The PDK used here is ASAP7 with modified .lib files: the timing, capacitance and power values were changed, while the .lef, .gds and wire RC files are unchanged. All results below are for the modified .lib, and differ from what the original PDK gives.

--- src/rtl/branch_pkg.sv ---
// Shared types for the branch recovery sequencer and its predictor-update FIFO.
package branch_pkg;

  typedef enum logic [1:0] {
    IDLE     = 2'd0,
    REDIRECT = 2'd1,
    SQUASH   = 2'd2
  } rc_state_t;

  typedef struct packed {
    logic [31:0] pc;
    logic [31:0] target;
    logic        taken;
  } upd_rec_t;

  localparam logic [31:0] PC_INC = 32'd4;

endpackage

--- src/rtl/upd_fifo.sv ---
// Synchronous FIFO of predictor training records; head is zeroed while empty
// so the update port reads all-zero after reset.
module upd_fifo
  import branch_pkg::*;
#(
  parameter int DEPTH = 2
) (
  input  logic     clk,
  input  logic     rst,
  input  logic     push,
  input  upd_rec_t push_data,
  input  logic     pop,
  output upd_rec_t head,
  output logic     full,
  output logic     empty
);

  localparam int AW = (DEPTH > 1) ? $clog2(DEPTH) : 1;

  upd_rec_t          r_mem [DEPTH];
  logic [AW-1:0]     r_wr_ptr;
  logic [AW-1:0]     r_rd_ptr;
  logic [AW:0]       r_count;
  logic              w_push_ok;
  logic              w_pop_ok;

  assign full      = (r_count == (AW+1)'(DEPTH));
  assign empty     = (r_count == '0);
  assign w_pop_ok  = pop && !empty;
  // A full FIFO still takes a push when the head leaves in the same cycle.
  assign w_push_ok = push && (!full || w_pop_ok);
  assign head      = empty ? '0 : r_mem[r_rd_ptr];

  always_ff @(posedge clk) begin
    if (w_push_ok) begin
      r_mem[r_wr_ptr] <= push_data;
    end
  end

  always_ff @(posedge clk) begin
    if (rst) begin
      r_wr_ptr <= '0;
      r_rd_ptr <= '0;
      r_count  <= '0;
    end else begin
      if (w_push_ok) r_wr_ptr <= r_wr_ptr + 1'b1;
      if (w_pop_ok)  r_rd_ptr <= r_rd_ptr + 1'b1;
      case ({w_push_ok, w_pop_ok})
        2'b10:   r_count <= r_count + 1'b1;
        2'b01:   r_count <= r_count - 1'b1;
        default: r_count <= r_count;
      endcase
    end
  end

endmodule

--- src/rtl/branch_recovery_ctrl.sv ---
// Redirect/flush/squash sequencer for EX-resolved branches, with a training
// record queue toward the predictor and saturating performance counters.
module branch_recovery_ctrl
  import branch_pkg::*;
#(
  parameter int SQUASH_CYCLES = 2,
  parameter int UPD_DEPTH     = 2,
  parameter int CNT_W         = 16
) (
  input  logic             clk,
  input  logic             rst,
  input  logic             resolve_valid,
  input  logic             mispredict,
  input  logic             decision,
  input  logic [31:0]      resolve_pc,
  input  logic [31:0]      target_pc,
  output logic             redirect_valid,
  output logic [31:0]      redirect_pc,
  output logic             flush_ifid,
  output logic             flush_idex,
  output logic             squashing,
  output logic             upd_valid,
  input  logic             upd_ready,
  output logic [31:0]      upd_pc,
  output logic [31:0]      upd_target,
  output logic             upd_taken,
  output logic [CNT_W-1:0] branch_count,
  output logic [CNT_W-1:0] mispredict_count,
  output logic [CNT_W-1:0] drop_count
);

  rc_state_t        r_state;
  logic [3:0]       r_sq_cnt;
  logic             r_redirect;
  logic             r_squashing;
  logic [31:0]      r_redirect_pc;
  logic [CNT_W-1:0] r_branch_cnt;
  logic [CNT_W-1:0] r_mispred_cnt;
  logic [CNT_W-1:0] r_drop_cnt;

  logic             w_accept;
  logic             w_pop;
  logic             w_drop;
  logic             w_full;
  logic             w_empty;
  upd_rec_t         w_push_rec;
  upd_rec_t         w_head;

  assign w_accept   = resolve_valid && (r_state == IDLE);
  assign w_pop      = !w_empty && upd_ready;
  assign w_drop     = w_accept && w_full && !w_pop;
  assign w_push_rec = '{pc: resolve_pc, target: target_pc, taken: decision};

  upd_fifo #(.DEPTH(UPD_DEPTH)) u_upd_fifo (
    .clk       (clk),
    .rst       (rst),
    .push      (w_accept),
    .push_data (w_push_rec),
    .pop       (w_pop),
    .head      (w_head),
    .full      (w_full),
    .empty     (w_empty)
  );

  always_ff @(posedge clk) begin
    if (rst) begin
      r_state       <= IDLE;
      r_sq_cnt      <= '0;
      r_redirect    <= 1'b0;
      r_squashing   <= 1'b0;
      r_redirect_pc <= '0;
    end else begin
      case (r_state)
        IDLE: begin
          if (w_accept && mispredict) begin
            r_state       <= REDIRECT;
            r_redirect    <= 1'b1;
            r_redirect_pc <= decision ? target_pc : resolve_pc + PC_INC;
          end
        end
        REDIRECT: begin
          r_state     <= SQUASH;
          r_redirect  <= 1'b0;
          r_squashing <= 1'b1;
          r_sq_cnt    <= 4'(SQUASH_CYCLES);
        end
        SQUASH: begin
          // Counter value 1 marks the last squashed cycle.
          if (r_sq_cnt == 4'd1) begin
            r_state     <= IDLE;
            r_squashing <= 1'b0;
          end else begin
            r_sq_cnt <= r_sq_cnt - 1'b1;
          end
        end
        default: begin
          r_state     <= IDLE;
          r_redirect  <= 1'b0;
          r_squashing <= 1'b0;
        end
      endcase
    end
  end

  always_ff @(posedge clk) begin
    if (rst) begin
      r_branch_cnt  <= '0;
      r_mispred_cnt <= '0;
      r_drop_cnt    <= '0;
    end else begin
      if (w_accept && !(&r_branch_cnt))               r_branch_cnt  <= r_branch_cnt + 1'b1;
      if (w_accept && mispredict && !(&r_mispred_cnt)) r_mispred_cnt <= r_mispred_cnt + 1'b1;
      if (w_drop && !(&r_drop_cnt))                   r_drop_cnt    <= r_drop_cnt + 1'b1;
    end
  end

  assign redirect_valid   = r_redirect;
  assign flush_ifid       = r_redirect;
  assign flush_idex       = r_redirect;
  assign redirect_pc      = r_redirect_pc;
  assign squashing        = r_squashing;
  assign upd_valid        = !w_empty;
  assign upd_pc           = w_head.pc;
  assign upd_target       = w_head.target;
  assign upd_taken        = w_head.taken;
  assign branch_count     = r_branch_cnt;
  assign mispredict_count = r_mispred_cnt;
  assign drop_count       = r_drop_cnt;

endmodule

--- config.mk ---
export PLATFORM = asap7
export DESIGN_NAME = branch_recovery_ctrl
export DESIGN_NICKNAME = d
export VERILOG_FILES = /design/src/rtl/branch_pkg.sv /design/src/rtl/upd_fifo.sv /design/src/rtl/branch_recovery_ctrl.sv
export SDC_FILE = /design/constraint.sdc
export NUM_CORES = 1
export LEC_CHECK = 0
export ABC_CLOCK_PERIOD_IN_PS = 500
export BUFFER_PORTS_ARGS = -buffer_cell BUFx2_ASAP7_75t_R
export CAP_MARGIN = 20
export CORE_ASPECT_RATIO = 0.7
export CORE_MARGIN = 2.5
export CORE_UTILIZATION = 57
export CORNER = TC
export CTS_CLUSTER_SIZE = 25
export DETAILED_ROUTE_END_ITERATION = 12
export PLACE_DENSITY = 0.87
export SYNTH_ARGS = -nofsm -noshare
export SYNTH_HDL_FRONTEND = slang
export SYNTH_SLANG_ARGS = --single-unit
export TC_NLDM_LIB_FILES = /design/modified/asap7sc7p5t_AO_RVT_TT_nldm_211120.lib /design/modified/asap7sc7p5t_INVBUF_RVT_TT_nldm_220122.lib /design/modified/asap7sc7p5t_OA_RVT_TT_nldm_211120.lib /design/modified/asap7sc7p5t_SIMPLE_RVT_TT_nldm_211120.lib /design/modified/asap7sc7p5t_SEQ_RVT_TT_nldm_220123.lib
--- constraint.sdc ---
# times in ps, capacitances in fF
create_clock -name clk -period 500 [get_ports clk]
set_input_delay 25 -clock clk [delete_from_list [all_inputs] [get_ports clk]]
set_output_delay 25 -clock clk [all_outputs]
set_load 2 [all_outputs]
--- asap7_excerpts/config.mk ---
# From asap7/config.mk (excerpt)
# A value set with ?= is a default, which the design's own settings replace.
export DONT_USE_CELLS          = *x1p*_ASAP7* *xp*_ASAP7*
export DONT_USE_CELLS          += SDF* ICG*
export IO_PLACER_H             ?= M4
export IO_PLACER_V             ?= M5
export PLACE_DENSITY ?= 0.60
export MIN_ROUTING_LAYER       ?= M2
export MIN_CLK_ROUTING_LAYER   ?= M4
export MAX_ROUTING_LAYER       ?= M7
--- asap7_excerpts/tech.lef ---
# From asap7/lef/asap7_tech_1x_201209.lef (excerpt)
LAYER M2
  TYPE ROUTING ;
  DIRECTION HORIZONTAL ;
  WIDTH 0.018 ;
  PITCH 0.045 0.036 ;
END M2
LAYER M3
  TYPE ROUTING ;
  DIRECTION VERTICAL ;
  PITCH 0.036 ;
  WIDTH 0.018 ;
END M3
LAYER M4
  TYPE ROUTING ;
  DIRECTION HORIZONTAL ;
  PITCH 0.048 ;
  WIDTH 0.024 ;
END M4
LAYER M5
  TYPE ROUTING ;
  DIRECTION VERTICAL ;
  PITCH 0.048 ;
  WIDTH 0.024 ;
END M5
LAYER M6
  TYPE ROUTING ;
  DIRECTION HORIZONTAL ;
  PITCH 0.064 ;
  WIDTH 0.032 ;
END M6
LAYER M7
  TYPE ROUTING ;
  DIRECTION VERTICAL ;
  PITCH 0.064 ;
  WIDTH 0.032 ;
  TYPE ROUTING ;
  DIRECTION VERTICAL ;
END M7
# From asap7/lef/asap7sc7p5t_28_R_1x_220121a.lef (excerpt)
SITE asap7sc7p5t
  CLASS CORE ;
  SIZE 0.054 BY 0.270 ;
END asap7sc7p5t
--- asap7_excerpts/setRC.tcl ---
# From asap7/setRC.tcl (excerpt)
# Resistance in kohm and capacitance in fF, per um of wire. Final timing uses extracted values instead.
set_layer_rc -layer M2 -resistance 4.62311E-02 -capacitance 1.84542E-01
set_layer_rc -layer M3 -resistance 3.63251E-02 -capacitance 1.53955E-01
set_layer_rc -layer M4 -resistance 2.03083E-02 -capacitance 1.89434E-01
set_layer_rc -layer M5 -resistance 1.93005E-02 -capacitance 1.71593E-01
set_layer_rc -layer M6 -resistance 1.18619E-02 -capacitance 1.76146E-01
set_layer_rc -layer M7 -resistance 1.25311E-02 -capacitance 1.47030E-01
set_wire_rc -signal -resistance 3.23151E-02 -capacitance 1.73323E-01
set_wire_rc -clock -resistance 5.13971E-02 -capacitance 1.44549E-01
--- asap7_excerpts/modified/cells.lib ---
/* modified .lib: these are not the original PDK's values */
/* Excerpt of the modified library that the flow read. Cells: for some kinds of gate, the type with
   the most instances after synthesis (run 1). It also covers part of the worst setup path after
   layout (run 1). Delay tables are given for some arcs of that path, cut to the rows and columns
   near its slews and loads. Of an arc's conditions, only those that set its delay on the path are
   kept. Further tables are examples, with their first few index points only. All files have the
   units and conditions of the first. Everything else is left out. */
/* /design/modified/asap7sc7p5t_AO_RVT_TT_nldm_211120.lib (modified) */
library (asap7sc7p5t_AO_RVT_TT_nldm_211120) {
  delay_model : table_lookup;
  capacitive_load_unit (1,ff);
  leakage_power_unit : "1pW";
  time_unit : "1ps";
  voltage_unit : "1V";
  nom_voltage : 0.7;
  lu_table_template (delay_template_7x7_x1) {
    variable_1 : input_net_transition;
    variable_2 : total_output_net_capacitance;
  }
  power_lut_template (power_template_7x7_x1) {
    variable_1 : input_transition_time;
    variable_2 : total_output_net_capacitance;
  }
  cell (AO21x1_ASAP7_75t_R) {
    area : 0.08748;
    leakage_power () {
      value : 78.8665;
    }
    pin (Y) {
      direction : output;
      function : "(A1 * A2) + (B)";
      timing () {
        related_pin : "B";
        timing_sense : positive_unate;
        timing_type : combinational;
        when : "(!A1 * A2)";
        cell_fall (delay_template_7x7_x1) {
          index_1 ("40, 80, 160");
          index_2 ("0.72, 1.44");
          values ( \
            "45.7279, 50.6787", \
            "55.5354, 60.7158", \
            "69.6951, 75.2458" \
          );
        }
      }
      internal_power () {
        related_pin : "B";
        when : "(!A1 * !A2)";
        rise_power (power_template_7x7_x1) {
          index_1 ("5, 10");
          index_2 ("0.72, 1.44, 2.88");
          values ( \
            "0.0889434, 0.0925109, 0.0954316", \
            "0.0852826, 0.0886486, 0.0916766" \
          );
        }
      }
    }
    pin (A1) {
      direction : input;
      capacitance : 0.550465;
    }
    pin (A2) {
      direction : input;
      capacitance : 0.56432;
    }
    pin (B) {
      direction : input;
      capacitance : 0.56503;
    }
  }
}
/* /design/modified/asap7sc7p5t_INVBUF_RVT_TT_nldm_220122.lib (modified) */
library (asap7sc7p5t_INVBUF_RVT_TT_nldm_211120) {
  lu_table_template (delay_template_7x7_x1) {
    variable_1 : input_net_transition;
    variable_2 : total_output_net_capacitance;
  }
  cell (BUFx2_ASAP7_75t_R) {
    area : 0.0729;
    leakage_power () {
      value : 103.684;
    }
    pin (Y) {
      direction : output;
      function : "A";
      timing () {
        related_pin : "A";
        timing_sense : positive_unate;
        timing_type : combinational;
        cell_fall (delay_template_7x7_x1) {
          index_1 ("20, 40");
          index_2 ("1.44, 2.88, 5.76");
          values ( \
            "36.2281, 40.765, 48.6636", \
            "46.0124, 50.8008, 58.8327" \
          );
        }
      }
    }
    pin (A) {
      direction : input;
      capacitance : 0.603735;
    }
  }
  cell (INVx1_ASAP7_75t_R) {
    area : 0.04374;
    leakage_power () {
      value : 31.7185;
    }
    pin (Y) {
      direction : output;
      function : "!A";
      timing () {
        related_pin : "A";
        timing_sense : negative_unate;
        timing_type : combinational;
        cell_rise (delay_template_7x7_x1) {
          index_1 ("5, 10, 20");
          index_2 ("0.72, 1.44, 2.88");
          values ( \
            "7.39065, 10.5301, 16.6658", \
            "9.30832, 12.429, 18.5248", \
            "12.4047, 16.3374, 22.6461" \
          );
        }
      }
    }
    pin (A) {
      direction : input;
      capacitance : 0.539337;
    }
  }
}
/* /design/modified/asap7sc7p5t_OA_RVT_TT_nldm_211120.lib (modified) */
library (asap7sc7p5t_OA_RVT_TT_nldm_211120) {
  lu_table_template (delay_template_7x7_x1) {
    variable_1 : input_net_transition;
    variable_2 : total_output_net_capacitance;
  }
  cell (OA211x2_ASAP7_75t_R) {
    area : 0.11664;
    leakage_power () {
      value : 80.8075;
    }
    pin (Y) {
      direction : output;
      function : "(A1 * B * C) + (A2 * B * C)";
      timing () {
        related_pin : "A1";
        timing_sense : positive_unate;
        timing_type : combinational;
        cell_rise (delay_template_7x7_x1) {
          index_1 ("5, 10, 20");
          index_2 ("1.44, 2.88");
          values ( \
            "24.4862, 28.3831", \
            "25.7977, 29.6995", \
            "28.6786, 32.5662" \
          );
        }
      }
    }
    pin (A1) {
      direction : input;
      capacitance : 0.551544;
    }
    pin (A2) {
      direction : input;
      capacitance : 0.584106;
    }
    pin (B) {
      direction : input;
      capacitance : 0.445008;
    }
    pin (C) {
      direction : input;
      capacitance : 0.457033;
    }
  }
}
/* /design/modified/asap7sc7p5t_SIMPLE_RVT_TT_nldm_211120.lib (modified) */
library (asap7sc7p5t_SIMPLE_RVT_TT_nldm_211120) {
  lu_table_template (delay_template_7x7_x1) {
    variable_1 : input_net_transition;
    variable_2 : total_output_net_capacitance;
  }
  power_lut_template (power_template_7x7_x1) {
    variable_1 : input_transition_time;
    variable_2 : total_output_net_capacitance;
  }
  cell (AND3x1_ASAP7_75t_R) {
    area : 0.08748;
    leakage_power () {
      value : 72.5472;
    }
    pin (Y) {
      direction : output;
      function : "(A * B * C)";
      timing () {
        related_pin : "B";
        timing_sense : positive_unate;
        timing_type : combinational;
        cell_rise (delay_template_7x7_x1) {
          index_1 ("40, 80");
          index_2 ("2.88, 5.76");
          values ( \
            "65.0282, 84.0451", \
            "74.6053, 93.9085" \
          );
        }
      }
    }
    pin (A) {
      direction : input;
      capacitance : 0.737194;
    }
    pin (B) {
      direction : input;
      capacitance : 0.691269;
    }
    pin (C) {
      direction : input;
      capacitance : 0.690362;
    }
  }
  cell (AND3x4_ASAP7_75t_R) {
    area : 0.20412;
    pin (Y) {
      direction : output;
      function : "(A * B * C)";
      timing () {
        related_pin : "C";
        timing_sense : positive_unate;
        timing_type : combinational;
        cell_rise (delay_template_7x7_x1) {
          index_1 ("40, 80");
          index_2 ("5.76, 11.52");
          values ( \
            "62.0808, 73.3138", \
            "70.1392, 81.6605" \
          );
        }
      }
    }
    pin (A) {
      direction : input;
      capacitance : 1.24364;
    }
    pin (B) {
      direction : input;
      capacitance : 1.19105;
    }
    pin (C) {
      direction : input;
      capacitance : 1.23099;
    }
  }
  cell (NAND2x1_ASAP7_75t_R) {
    area : 0.08748;
    leakage_power () {
      value : 47.4425;
    }
    pin (Y) {
      direction : output;
      function : "(!A) + (!B)";
      timing () {
        related_pin : "A";
        timing_sense : negative_unate;
        timing_type : combinational;
        cell_rise (delay_template_7x7_x1) {
          index_1 ("5, 10");
          index_2 ("0.72, 1.44, 2.88");
          values ( \
            "12.5563, 16.143, 23.1386", \
            "14.6319, 18.3363, 25.3086" \
          );
        }
      }
    }
    pin (A) {
      direction : input;
      capacitance : 1.0694;
    }
    pin (B) {
      direction : input;
      capacitance : 1.06956;
    }
  }
  cell (NOR2x1_ASAP7_75t_R) {
    area : 0.08748;
    leakage_power () {
      value : 80.4215;
    }
    pin (Y) {
      direction : output;
      function : "(!A * !B)";
      timing () {
        related_pin : "B";
        timing_sense : negative_unate;
        timing_type : combinational;
        cell_fall (delay_template_7x7_x1) {
          index_1 ("160, 320");
          index_2 ("0.72, 1.44, 2.88");
          values ( \
            "46.3973, 59.9444, 81.3417", \
            "62.549, 80.985, 109.539" \
          );
        }
      }
      internal_power () {
        related_pin : "B";
        rise_power (power_template_7x7_x1) {
          index_1 ("5, 10");
          index_2 ("0.72, 1.44");
          values ( \
            "0.150533, 0.153484", \
            "0.145761, 0.1503" \
          );
        }
      }
    }
    pin (A) {
      direction : input;
      capacitance : 1.15156;
    }
    pin (B) {
      direction : input;
      capacitance : 1.16976;
    }
  }
  cell (OR3x1_ASAP7_75t_R) {
    area : 0.08748;
    leakage_power () {
      value : 50.3811;
    }
    pin (Y) {
      direction : output;
      function : "(A) + (B) + (C)";
      timing () {
        related_pin : "A";
        timing_sense : positive_unate;
        timing_type : combinational;
        cell_rise (delay_template_7x7_x1) {
          index_1 ("5, 10");
          index_2 ("0.72, 1.44");
          values ( \
            "14.9013, 18.3288", \
            "16.778, 20.1991" \
          );
        }
      }
    }
    pin (A) {
      direction : input;
      capacitance : 0.621084;
    }
    pin (B) {
      direction : input;
      capacitance : 0.580715;
    }
    pin (C) {
      direction : input;
      capacitance : 0.581015;
    }
  }
  cell (XNOR2x2_ASAP7_75t_R) {
    area : 0.16038;
    leakage_power () {
      value : 255.46;
    }
    pin (Y) {
      direction : output;
      function : "(A * B) + (!A * !B)";
      timing () {
        related_pin : "A";
        timing_sense : positive_unate;
        timing_type : combinational;
        when : "B";
        cell_rise (delay_template_7x7_x1) {
          index_1 ("5, 10");
          index_2 ("1.44, 2.88, 5.76");
          values ( \
            "33.7396, 39.4337, 49.2121", \
            "35.5185, 41.2118, 50.9922" \
          );
        }
      }
    }
    pin (A) {
      direction : input;
      capacitance : 0.826757;
    }
    pin (B) {
      direction : input;
      capacitance : 0.799296;
    }
  }
}
/* /design/modified/asap7sc7p5t_SEQ_RVT_TT_nldm_220123.lib (modified) */
library (asap7sc7p5t_SEQ_RVT_TT_nldm_220123) {
  lu_table_template (delay_template_7x7) {
    variable_1 : input_net_transition;
    variable_2 : total_output_net_capacitance;
  }
  power_lut_template (passive_power_template_7x1) {
    variable_1 : input_transition_time;
  }
  cell (DFFHQNx1_ASAP7_75t_R) {
    area : 0.2916;
    leakage_power () {
      value : 142.437;
    }
    pin (QN) {
      direction : output;
      function : "IQN";
      timing () {
        related_pin : "CLK";
        timing_sense : non_unate;
        timing_type : rising_edge;
        cell_rise (delay_template_7x7) {
          index_1 ("10, 20, 40");
          index_2 ("2.88, 5.76, 11.52");
          values ( \
            "74.3276, 90.4277, 119.026", \
            "78.2708, 94.3721, 122.97", \
            "84.8153, 100.911, 129.526" \
          );
        }
      }
    }
    pin (CLK) {
      direction : input;
      capacitance : 0.474736;
      internal_power () {
        when : "(!D * !QN)";
        fall_power (passive_power_template_7x1) {
          index_1 ("5, 10, 20");
          values ( \
            "0.510715, 0.50766, 0.50241" \
          );
        }
      }
    }
    pin (D) {
      direction : input;
      capacitance : 0.558822;
    }
    ff (IQN,IQNN) {
      clocked_on : "CLK";
      next_state : "!D";
    }
  }
}
Results with the modified .lib:
; ---- Use of the excerpt's cells after synthesis (run 1)
[synth_cell_usage]
columns = cell_type, count, area_um2
row1 = DFFHQNx1, 223, 65.027
row2 = AO21x1, 167, 14.609
row3 = INVx1, 166, 7.261
row4 = NOR2x1, 143, 12.510
row5 = OA211x2, 99, 11.547
row6 = NAND2x1, 87, 7.611
row7 = BUFx2, 76, 5.540
row8 = AND3x1, 41, 3.587
row9 = OR3x1, 40, 3.499
row10 = XNOR2x2, 27, 4.330
row11 = AND3x4, 1, 0.204
row12 = types not in the excerpt (26), 193, 22.730
row13 = total, 1263, 158.455

; ---- Worst setup path after layout (run 1), arc by arc
; Extracted parasitics: loads include the wires, and delays are computed at the effective capacitance, not at the whole load.
[layout_path_start]
path_type = register to register
launch_clk_at_ps = 160.1
[layout_path_arcs]
columns = cell_type, arc, edges, input_wire_delay_ps, input_transition_ps, fanout, load_fF, cell_delay_ps
row1 = DFFHQNx1, CLK to QN, rise to rise, 0.0, 27.7, 5, 5.38, 94.6
row2 = AND3x4, C to Y, rise to rise, 0.3, 71.8, 8, 7.30, 71.0
row3 = AND3x1, B to Y, rise to rise, 1.4, 41.2, 2, 3.62, 70.0
row4 = BUFx24, A to Y, rise to rise, 0.3, 61.7, 100, 103.02, 67.8
row5 = NOR2x1, B to Y, rise to fall, 66.5, 223.2, 1, 1.28, 64.7
row6 = AO21x1, B to Y, fall to fall, 0.2, 75.4, 1, 1.13, 57.3
row7 = BUFx2, A to Y, fall to fall, 0.2, 27.0, 1, 0.81, 37.6
[layout_path_end]
arrival_time_ps = 692.3
required_time_ps = 650.9
slack_ps = -41.4

Results with the modified .lib:
==> impl_metrics.toml, run 1 <==
[floorplan]
fp.dieArea_sq_um = 472
rows = 50
ioPinCount = 220
die_w_um = 24.9
die_h_um = 19.0
core-area_sq_um = 268
initial_utilization_pct = 59.1

[clocking]
numCtsBuffers = 23
cts_tree = "built"
cts.path.max_buffers = 3
cts-htree-levels = 1
cts_sinks = 223
worstSkewPairLatency_ps = 161
clockRootBuffer = "BUFx4"
clkTransAtPathRegs_ps = 29

[grt]
grt_max_degree = 131
grt-busiest-layer = "M2"
grt_pass1_vias = 12800
m3_usage_pct = 23.5
grt.total_usage_pct = 11.6
overflow = 0
gr-usage-m2_pct = 25.1
grt_use_m4_pct = 4.76
grt_pass1_wl_um = 7090

[setup_path]
start_kind = "flop"
cp.arrival_ps = 692
cp-startpoint = "r_state[1]$_SDFFE_PP0P_"
r2r_slack_ps = -41
rr_worst_depth = 6
crit_path_end_kind = "flop"
path_max_fanout = 100
r2r-start = "r_state[1]$_SDFFE_PP0P_"
worstPathRequired_ps = 651
endpoint = "u_upd_fifo.r_mem[1][37]$_DFFE_PP_"
path_class = "reg -> reg"
worstReg2RegEnd = "u_upd_fifo.r_mem[1][37]$_DFFE_PP_"

[detailed_routing]
vias_per_cell = 7.50
drt_first_iter_violations = 444
drc = 0
dr.pass1.iters = 4
wire_per_inst_um = 2.61
final_antenna_net_count = 0
routed_wirelength_um = 4890
vias = 14000

[sta]
rsz0062_at_grt = "true"
setup_viol = 14
fmax_ghz = 1.85
period_share_pct = 108
slew-limit-headroom_pct = 23.5
tightest_slew_ps = 245
whs_ps = 6.34
drv_slew = 0
finalHoldViolations = 0
skew_ps = 11.4
fin_crit_ps = 541
postLayoutSetupSlackWorst_ps = -41.4

[pwr]
intPower_uw = 927
ir_drop_v = 0.00254
seqPwrFrac_pct = 48.3
switching_share_pct = 34.3
p_sw_uw = 485
power.density_nw_per_um2 = 6900
power_mw = 1.41
power_leakage_nw = 128
pwr-share-comb_pct = 27.7
clockPowerShare_pct = 24.0

[logic_synthesis]
ys_ff_latch = 223
synth_top_area_share_pct = 41.0
synth.area.top_cells = "DFFHQNx1 (41%), AO21x1 (9.2%), NOR2x1 (7.9%), OA211x2 (7.3%), NAND2x1 (4.8%)"
synth_fp_nets = 1333
yosys_warnings = 1
syn_area_per_cell_sq_um = 0.125
yosys.area.top_type = "DFFHQNx1"
syn_area_sq_um = 158
synthCells = 1263
synth.distinct_cells = 37
ys_seq_area_share_pct = 41.0
ys_async_sr_fraction_pct = 0
synthFlopType = "DFFHQNx1"

[flow_run]
drv_cap = 0

[place]
gp_congestion = 0.579
io_buffer_count = 219
post-dp-hpwl_um = 2950

[finish]
layout_commonest_cell = "BUFx2"
area.growth.synth_to_final_pct = 29.2
drive_gt1_share_pct = 45.6
final_core_utilization_pct = 76.3
nets = 1826
diodes = 0
final_cell_mix = "BUFx2 (529), DFFHQNx1 (221), INVx1 (170)"

[run_status]
run_status = "finished with violations"
violations = "setup timing"

[min_path]
hold_class = "in -> reg"
## critical path, stage by stage (launching register included)
cell	delay (ps)
DFFHQNx1	95
AND3x4	71
AND3x1	70
BUFx24	68
NOR2x1	65
AO21x1	57
BUFx2	38
## cells in the mapped netlist (5+ instances only)
library cell    n
OA211x2        99
XNOR2x2        27
AND4x1         24
NAND2x1        87
XOR2x2          9
OR5x1           8
AND3x1         41
NOR2x1        143
OR4x1          14
OA21x2         25
BUFx3           6
AND5x1          5
OR3x1          40
AND5x2          5
OR2x2           7
OAI21x1        17
AO32x1          5
AOI21x1        13
BUFx2          76
INVx1         166
AO21x1        167
AOI211x1        6
AND2x2         26
DFFHQNx1      223
## timing repair
| item | 4_1_cts | 5_1_grt |
|---|---|---|
| endpoints found under the hold margin | 197 | 2 |
| setup endpoints to repair | 65 | 128 |
| resized for setup | 2 | 21 |
| setup buffers | 0 | 5 |
| hold buffers | 308 | 2 |
| pin swaps | 0 | 4 |
| gates cloned | 0 | 6 |
## registers in the layout, summed over array words and instances (netlist names), named ones only
register,flops
r_sq_cnt,4
r_state,2
u_upd_fifo.r_wr_ptr,1
branch_count,16
u_upd_fifo.r_mem,130
u_upd_fifo.r_count,2
mispredict_count,16
redirect_pc,32
squashing,1
flush_idex,1
drop_count,16
u_upd_fifo.r_rd_ptr,1
## worst min path at each step
stage / startpoint / end / slack [ps] / cells after the start
2_1_floorplan: target_pc[7] / redirect_pc[7]$_SDFFE_PP0P_ / 36 / 2
5_1_grt: resolve_pc[20] / u_upd_fifo.r_mem[1][53]$_DFFE_PP_ / 2 / 5
3_5_place_dp: mispredict_count[15]$_SDFFE_PP0P_ / mispredict_count[15]$_SDFFE_PP0P_ / 65 / 1
3_3_place_gp: mispredict_count[15]$_SDFFE_PP0P_ / mispredict_count[15]$_SDFFE_PP0P_ / 65 / 1
4_1_cts: target_pc[19] / u_upd_fifo.r_mem[0][20]$_DFFE_PP_ / 0.3 / 5
6_report: resolve_pc[20] / u_upd_fifo.r_mem[1][53]$_DFFE_PP_ / 6 / 5
## area by class of cell
type | instances | area (sq um)
timing repair buffer | 555 | 43.1
tap | 100 | 2.92
multi-input combinational | 787 | 80.0
clock inverter | 7 | 0.394
sequential | 223 | 65.1
clock buffer | 35 | 6.02
fill | 1135 | 63.5
inverter | 166 | 7.28
## power groups by stage
| stage | logic, mW | clock network, mW | registers (mW) |
|---|---|---|---|
| global placement | 0.308 | 0 | 0.695 |
| finish | 0.391 | 0.339 | 0.682 |
| CTS | 0.368 | 0.335 | 0.676 |
| global route | 0.409 | 0.354 | 0.687 |
| detailed placement | 0.313 | 0 | 0.696 |
| floorplan | 0.254 | 0 | 0.689 |
## layer usage
layer / routed length [um] / vias to the layer above
M3: 2330 / 1313
M7: 0 / -
M6: 0 / 0
M2: 1490 / 7287
M5: 224 / 6
M4: 846 / 212
M1: - / 5222
## cell families after synthesis
family | Yosys count | synth area share [%]
and+or+nand+nor | 410 | 24.3
xor gates and xnor gates | 39 | 3.97
DFF | 223 | 41.0
buffers and inverters | 253 | 8.80
AOI/OAI and AO/OA | 338 | 21.9
## stage by stage
step,area [sq um],setup slack (ps),std cells,TNS (ps)
after global placement,173,52.2,1511,0
after CTS,202,2.95,1861,0
final,205,-41.4,1873,-315
after floorplan,158,85.8,1263,0
after detailed placement,173,46.5,1511,0
after global routing,205,-35.1,1873,-250
(Power assumes the default switching activity.)
==> inputs of run 2 (changes only) <==
- ABC_AREA: default -> 1
- CORE_MARGIN: 2.5 -> 1
- CORE_UTILIZATION: 57 -> 58
- CTS_CLUSTER_SIZE: 25 -> 14
Results with the modified .lib:
==> impl_metrics.toml, run 2 <==
[floorplan]
die_h_um = 16.8
rows = 54
initial_utilization_pct = 58.9
core-area_sq_um = 306
fp.dieArea_sq_um = 387
ioPinCount = 220
die_w_um = 23.1

[setup_path]
cp.arrival_ps = 506
worstReg2RegEnd = "u_upd_fifo.r_mem[1][60]$_DFFE_PP_"
worstPathRequired_ps = 475
path_max_fanout = 7
crit_path_end_kind = "output pin"
r2r_slack_ps = 16
r2r-start = "r_state[1]$_SDFFE_PP0P_"
cp-startpoint = "u_upd_fifo.r_count[1]$_SDFFE_PP0P_"
path_class = "reg -> out"
endpoint = "upd_target[10]"
rr_worst_depth = 10
start_kind = "flop"

[grt]
grt_max_degree = 66
overflow = 0
grt.total_usage_pct = 14.7
grt_pass1_vias = 14500
grt_pass1_wl_um = 7440

[logic_synthesis]
synthCells = 1613
syn_area_per_cell_sq_um = 0.112
yosys.area.top_type = "DFFHQNx1"
synth_fp_nets = 1683
yosys_warnings = 1
ys_ff_latch = 223
synthFlopType = "DFFHQNx1"
synth.most_common_cell = "INVx1"
ys_async_sr_fraction_pct = 0
synth_top_area_share_pct = 36.0
synth.distinct_cells = 36
ys_seq_area_share_pct = 36.0
syn_area_sq_um = 180
synthTopCellsByCount = "INVx1 (353), NAND2x1 (282), DFFHQNx1 (223)"
synth.area.top_cells = "DFFHQNx1 (36%), NAND2x1 (14%), AO21x1 (9.5%), INVx1 (8.6%), OAI21x1 (8.1%)"

[clocking]
cts_tree = "built"
cts_sinks = 223
cts.path.max_buffers = 3
clockRootBuffer = "BUFx4"
clkTransAtPathRegs_ps = 28
worstSkewPairLatency_ps = 161
numCtsBuffers = 24
cts-htree-levels = 1

[finish]
multi_input_area_sq_um = 89.9
seqCellArea_sq_um = 65.0
final_cells = 2249
area.growth.synth_to_final_pct = 25.9
final_cell_mix = "BUFx2 (492), INVx1 (356), NAND2x1 (281)"
fillers = 1357
layout_commonest_cell = "BUFx2"
largest_reg_flops = 130
diodes = 0
drive_gt1_share_pct = 38.7
final_core_utilization_pct = 74.2
nets = 2196
regMostFlops = "u_upd_fifo.r_mem"

[sta]
rsz0062_at_grt = "true"
postLayoutSetupSlackWorst_ps = -31.1
tightest_slew_ps = 269
finalHoldViolations = 0
period_share_pct = 106
drv_slew = 0
fmax_ghz = 1.88
slew-limit-headroom_pct = 15.9
fin_crit_ps = 531
setup_viol = 65
skew_ps = 12.1

[detailed_routing]
routed_wirelength_um = 4850
wire_per_inst_um = 2.16
drc = 0
final_antenna_net_count = 0
drt_first_iter_violations = 339
dr.pass1.iters = 4
vias = 15700
vias_per_cell = 6.96

[pwr]
seqPwrFrac_pct = 41.8
power.density_nw_per_um2 = 7090
switching_share_pct = 36.2
pwr-share-comb_pct = 38.2
power_leakage_nw = 134
clockPowerShare_pct = 20.0
ir_drop_v = 0.00351
power_mw = 1.61
p_sw_uw = 584
intPower_mw = 1.03

[run_status]
run_status = "finished with violations"
violations = "setup timing"

[place]
io_buffer_count = 219
gp_congestion = 0.578
post-dp-hpwl_um = 2940
placed_cells = 1872

[flow_run]
drv_cap = 0

[min_path]
hold_class = "in -> reg"
hp-start = "target_pc[5]"
[run 2: per-layer routing]
layer | wire length [um] | global-route usage (%) | share of wire [%] | up-vias
M6 | 0 | 0 | 0 | 0
M2 | 1630 | 34.8 | 34 | 8180
M4 | 742 | 4.09 | 15 | 217
M1 | - | - | - | 6004
M5 | 192 | 3.29 | 4.0 | 0
M3 | 2280 | 29.6 | 47 | 1262
M7 | 0 | 0 | 0 | -
[run 2: worst min-delay path by stage]
stage	end	slack [ps]	cells past startpoint
global route	u_upd_fifo.r_mem[0][34]$_DFFE_PP_	2	6
CTS	u_upd_fifo.r_mem[0][34]$_DFFE_PP_	2	6
global placement	u_upd_fifo.r_mem[0][4]$_DFFE_PP_	64	2
floorplan	u_upd_fifo.r_mem[0][10]$_DFFE_PP_	33	1
detailed placement	u_upd_fifo.r_mem[1][4]$_DFFE_PP_	64	2
finish	u_upd_fifo.r_mem[1][6]$_DFFE_PP_	7	6
[run 2: cells by family after synthesis]
logic type      share of synthesized area [%]
flops                                    36.0
xor+xnor                                 1.24
simple gates                             22.0
compound gates                           26.5
buf+inv                                  14.2
[run 2: worst max-delay path, stage by stage (launching register included)]
cell	delay (ps)
DFFHQNx1	87
NAND2x2	45
INVx5	27
BUFx6f	43
AO21x1	41
AO21x1	43
INVx1	16
BUFx2	38
[run 2: stage by stage]
step	hold WS, ps	setup TNS, ps	worst slack [ps]	area, sq um
after detailed placement	63.8	0	35.4	194
after global placement	63.6	0	47.9	194
after global routing	1.59	-2287	-44.5	227
final	7.26	-1239	-31.1	227
after CTS	2.32	-1014	-21.2	226
after floorplan	32.6	0	101	180
[run 2: layout make-up]
class | instances | area share [%]
Timing Repair Buffer | 576 | 20.3
Timing Repair inverter | 1 | 0.0385
Tap cell | 108 | 1.39
Inverter | 376 | 7.51
Sequential cell | 223 | 28.6
Clock inverter | 9 | 0.192
Multi-Input combinational cell | 924 | 39.6
Clock buffer | 32 | 2.41
[run 2: power groups by stage]
| stage | logic [mW] | clock network, mW | registers (mW) |
|---|---|---|---|
| floorplan | 0.404 | 0 | 0.682 |
| global placement | 0.493 | 0 | 0.689 |
| detailed placement | 0.499 | 0 | 0.690 |
| CTS | 0.590 | 0.320 | 0.670 |
| global route | 0.640 | 0.338 | 0.678 |
| finish | 0.616 | 0.322 | 0.674 |
[run 2: repair_timing]
item / CTS / global route
hold buffers: 324 / 0
endpoints found under the setup margin: 65 / 75
hold endpoints to repair: 179 / 0
setup buffers: 4 / 0
gates resized for setup: 63 / 27
pin swaps: 1 / 2
cloned: 7 / 1
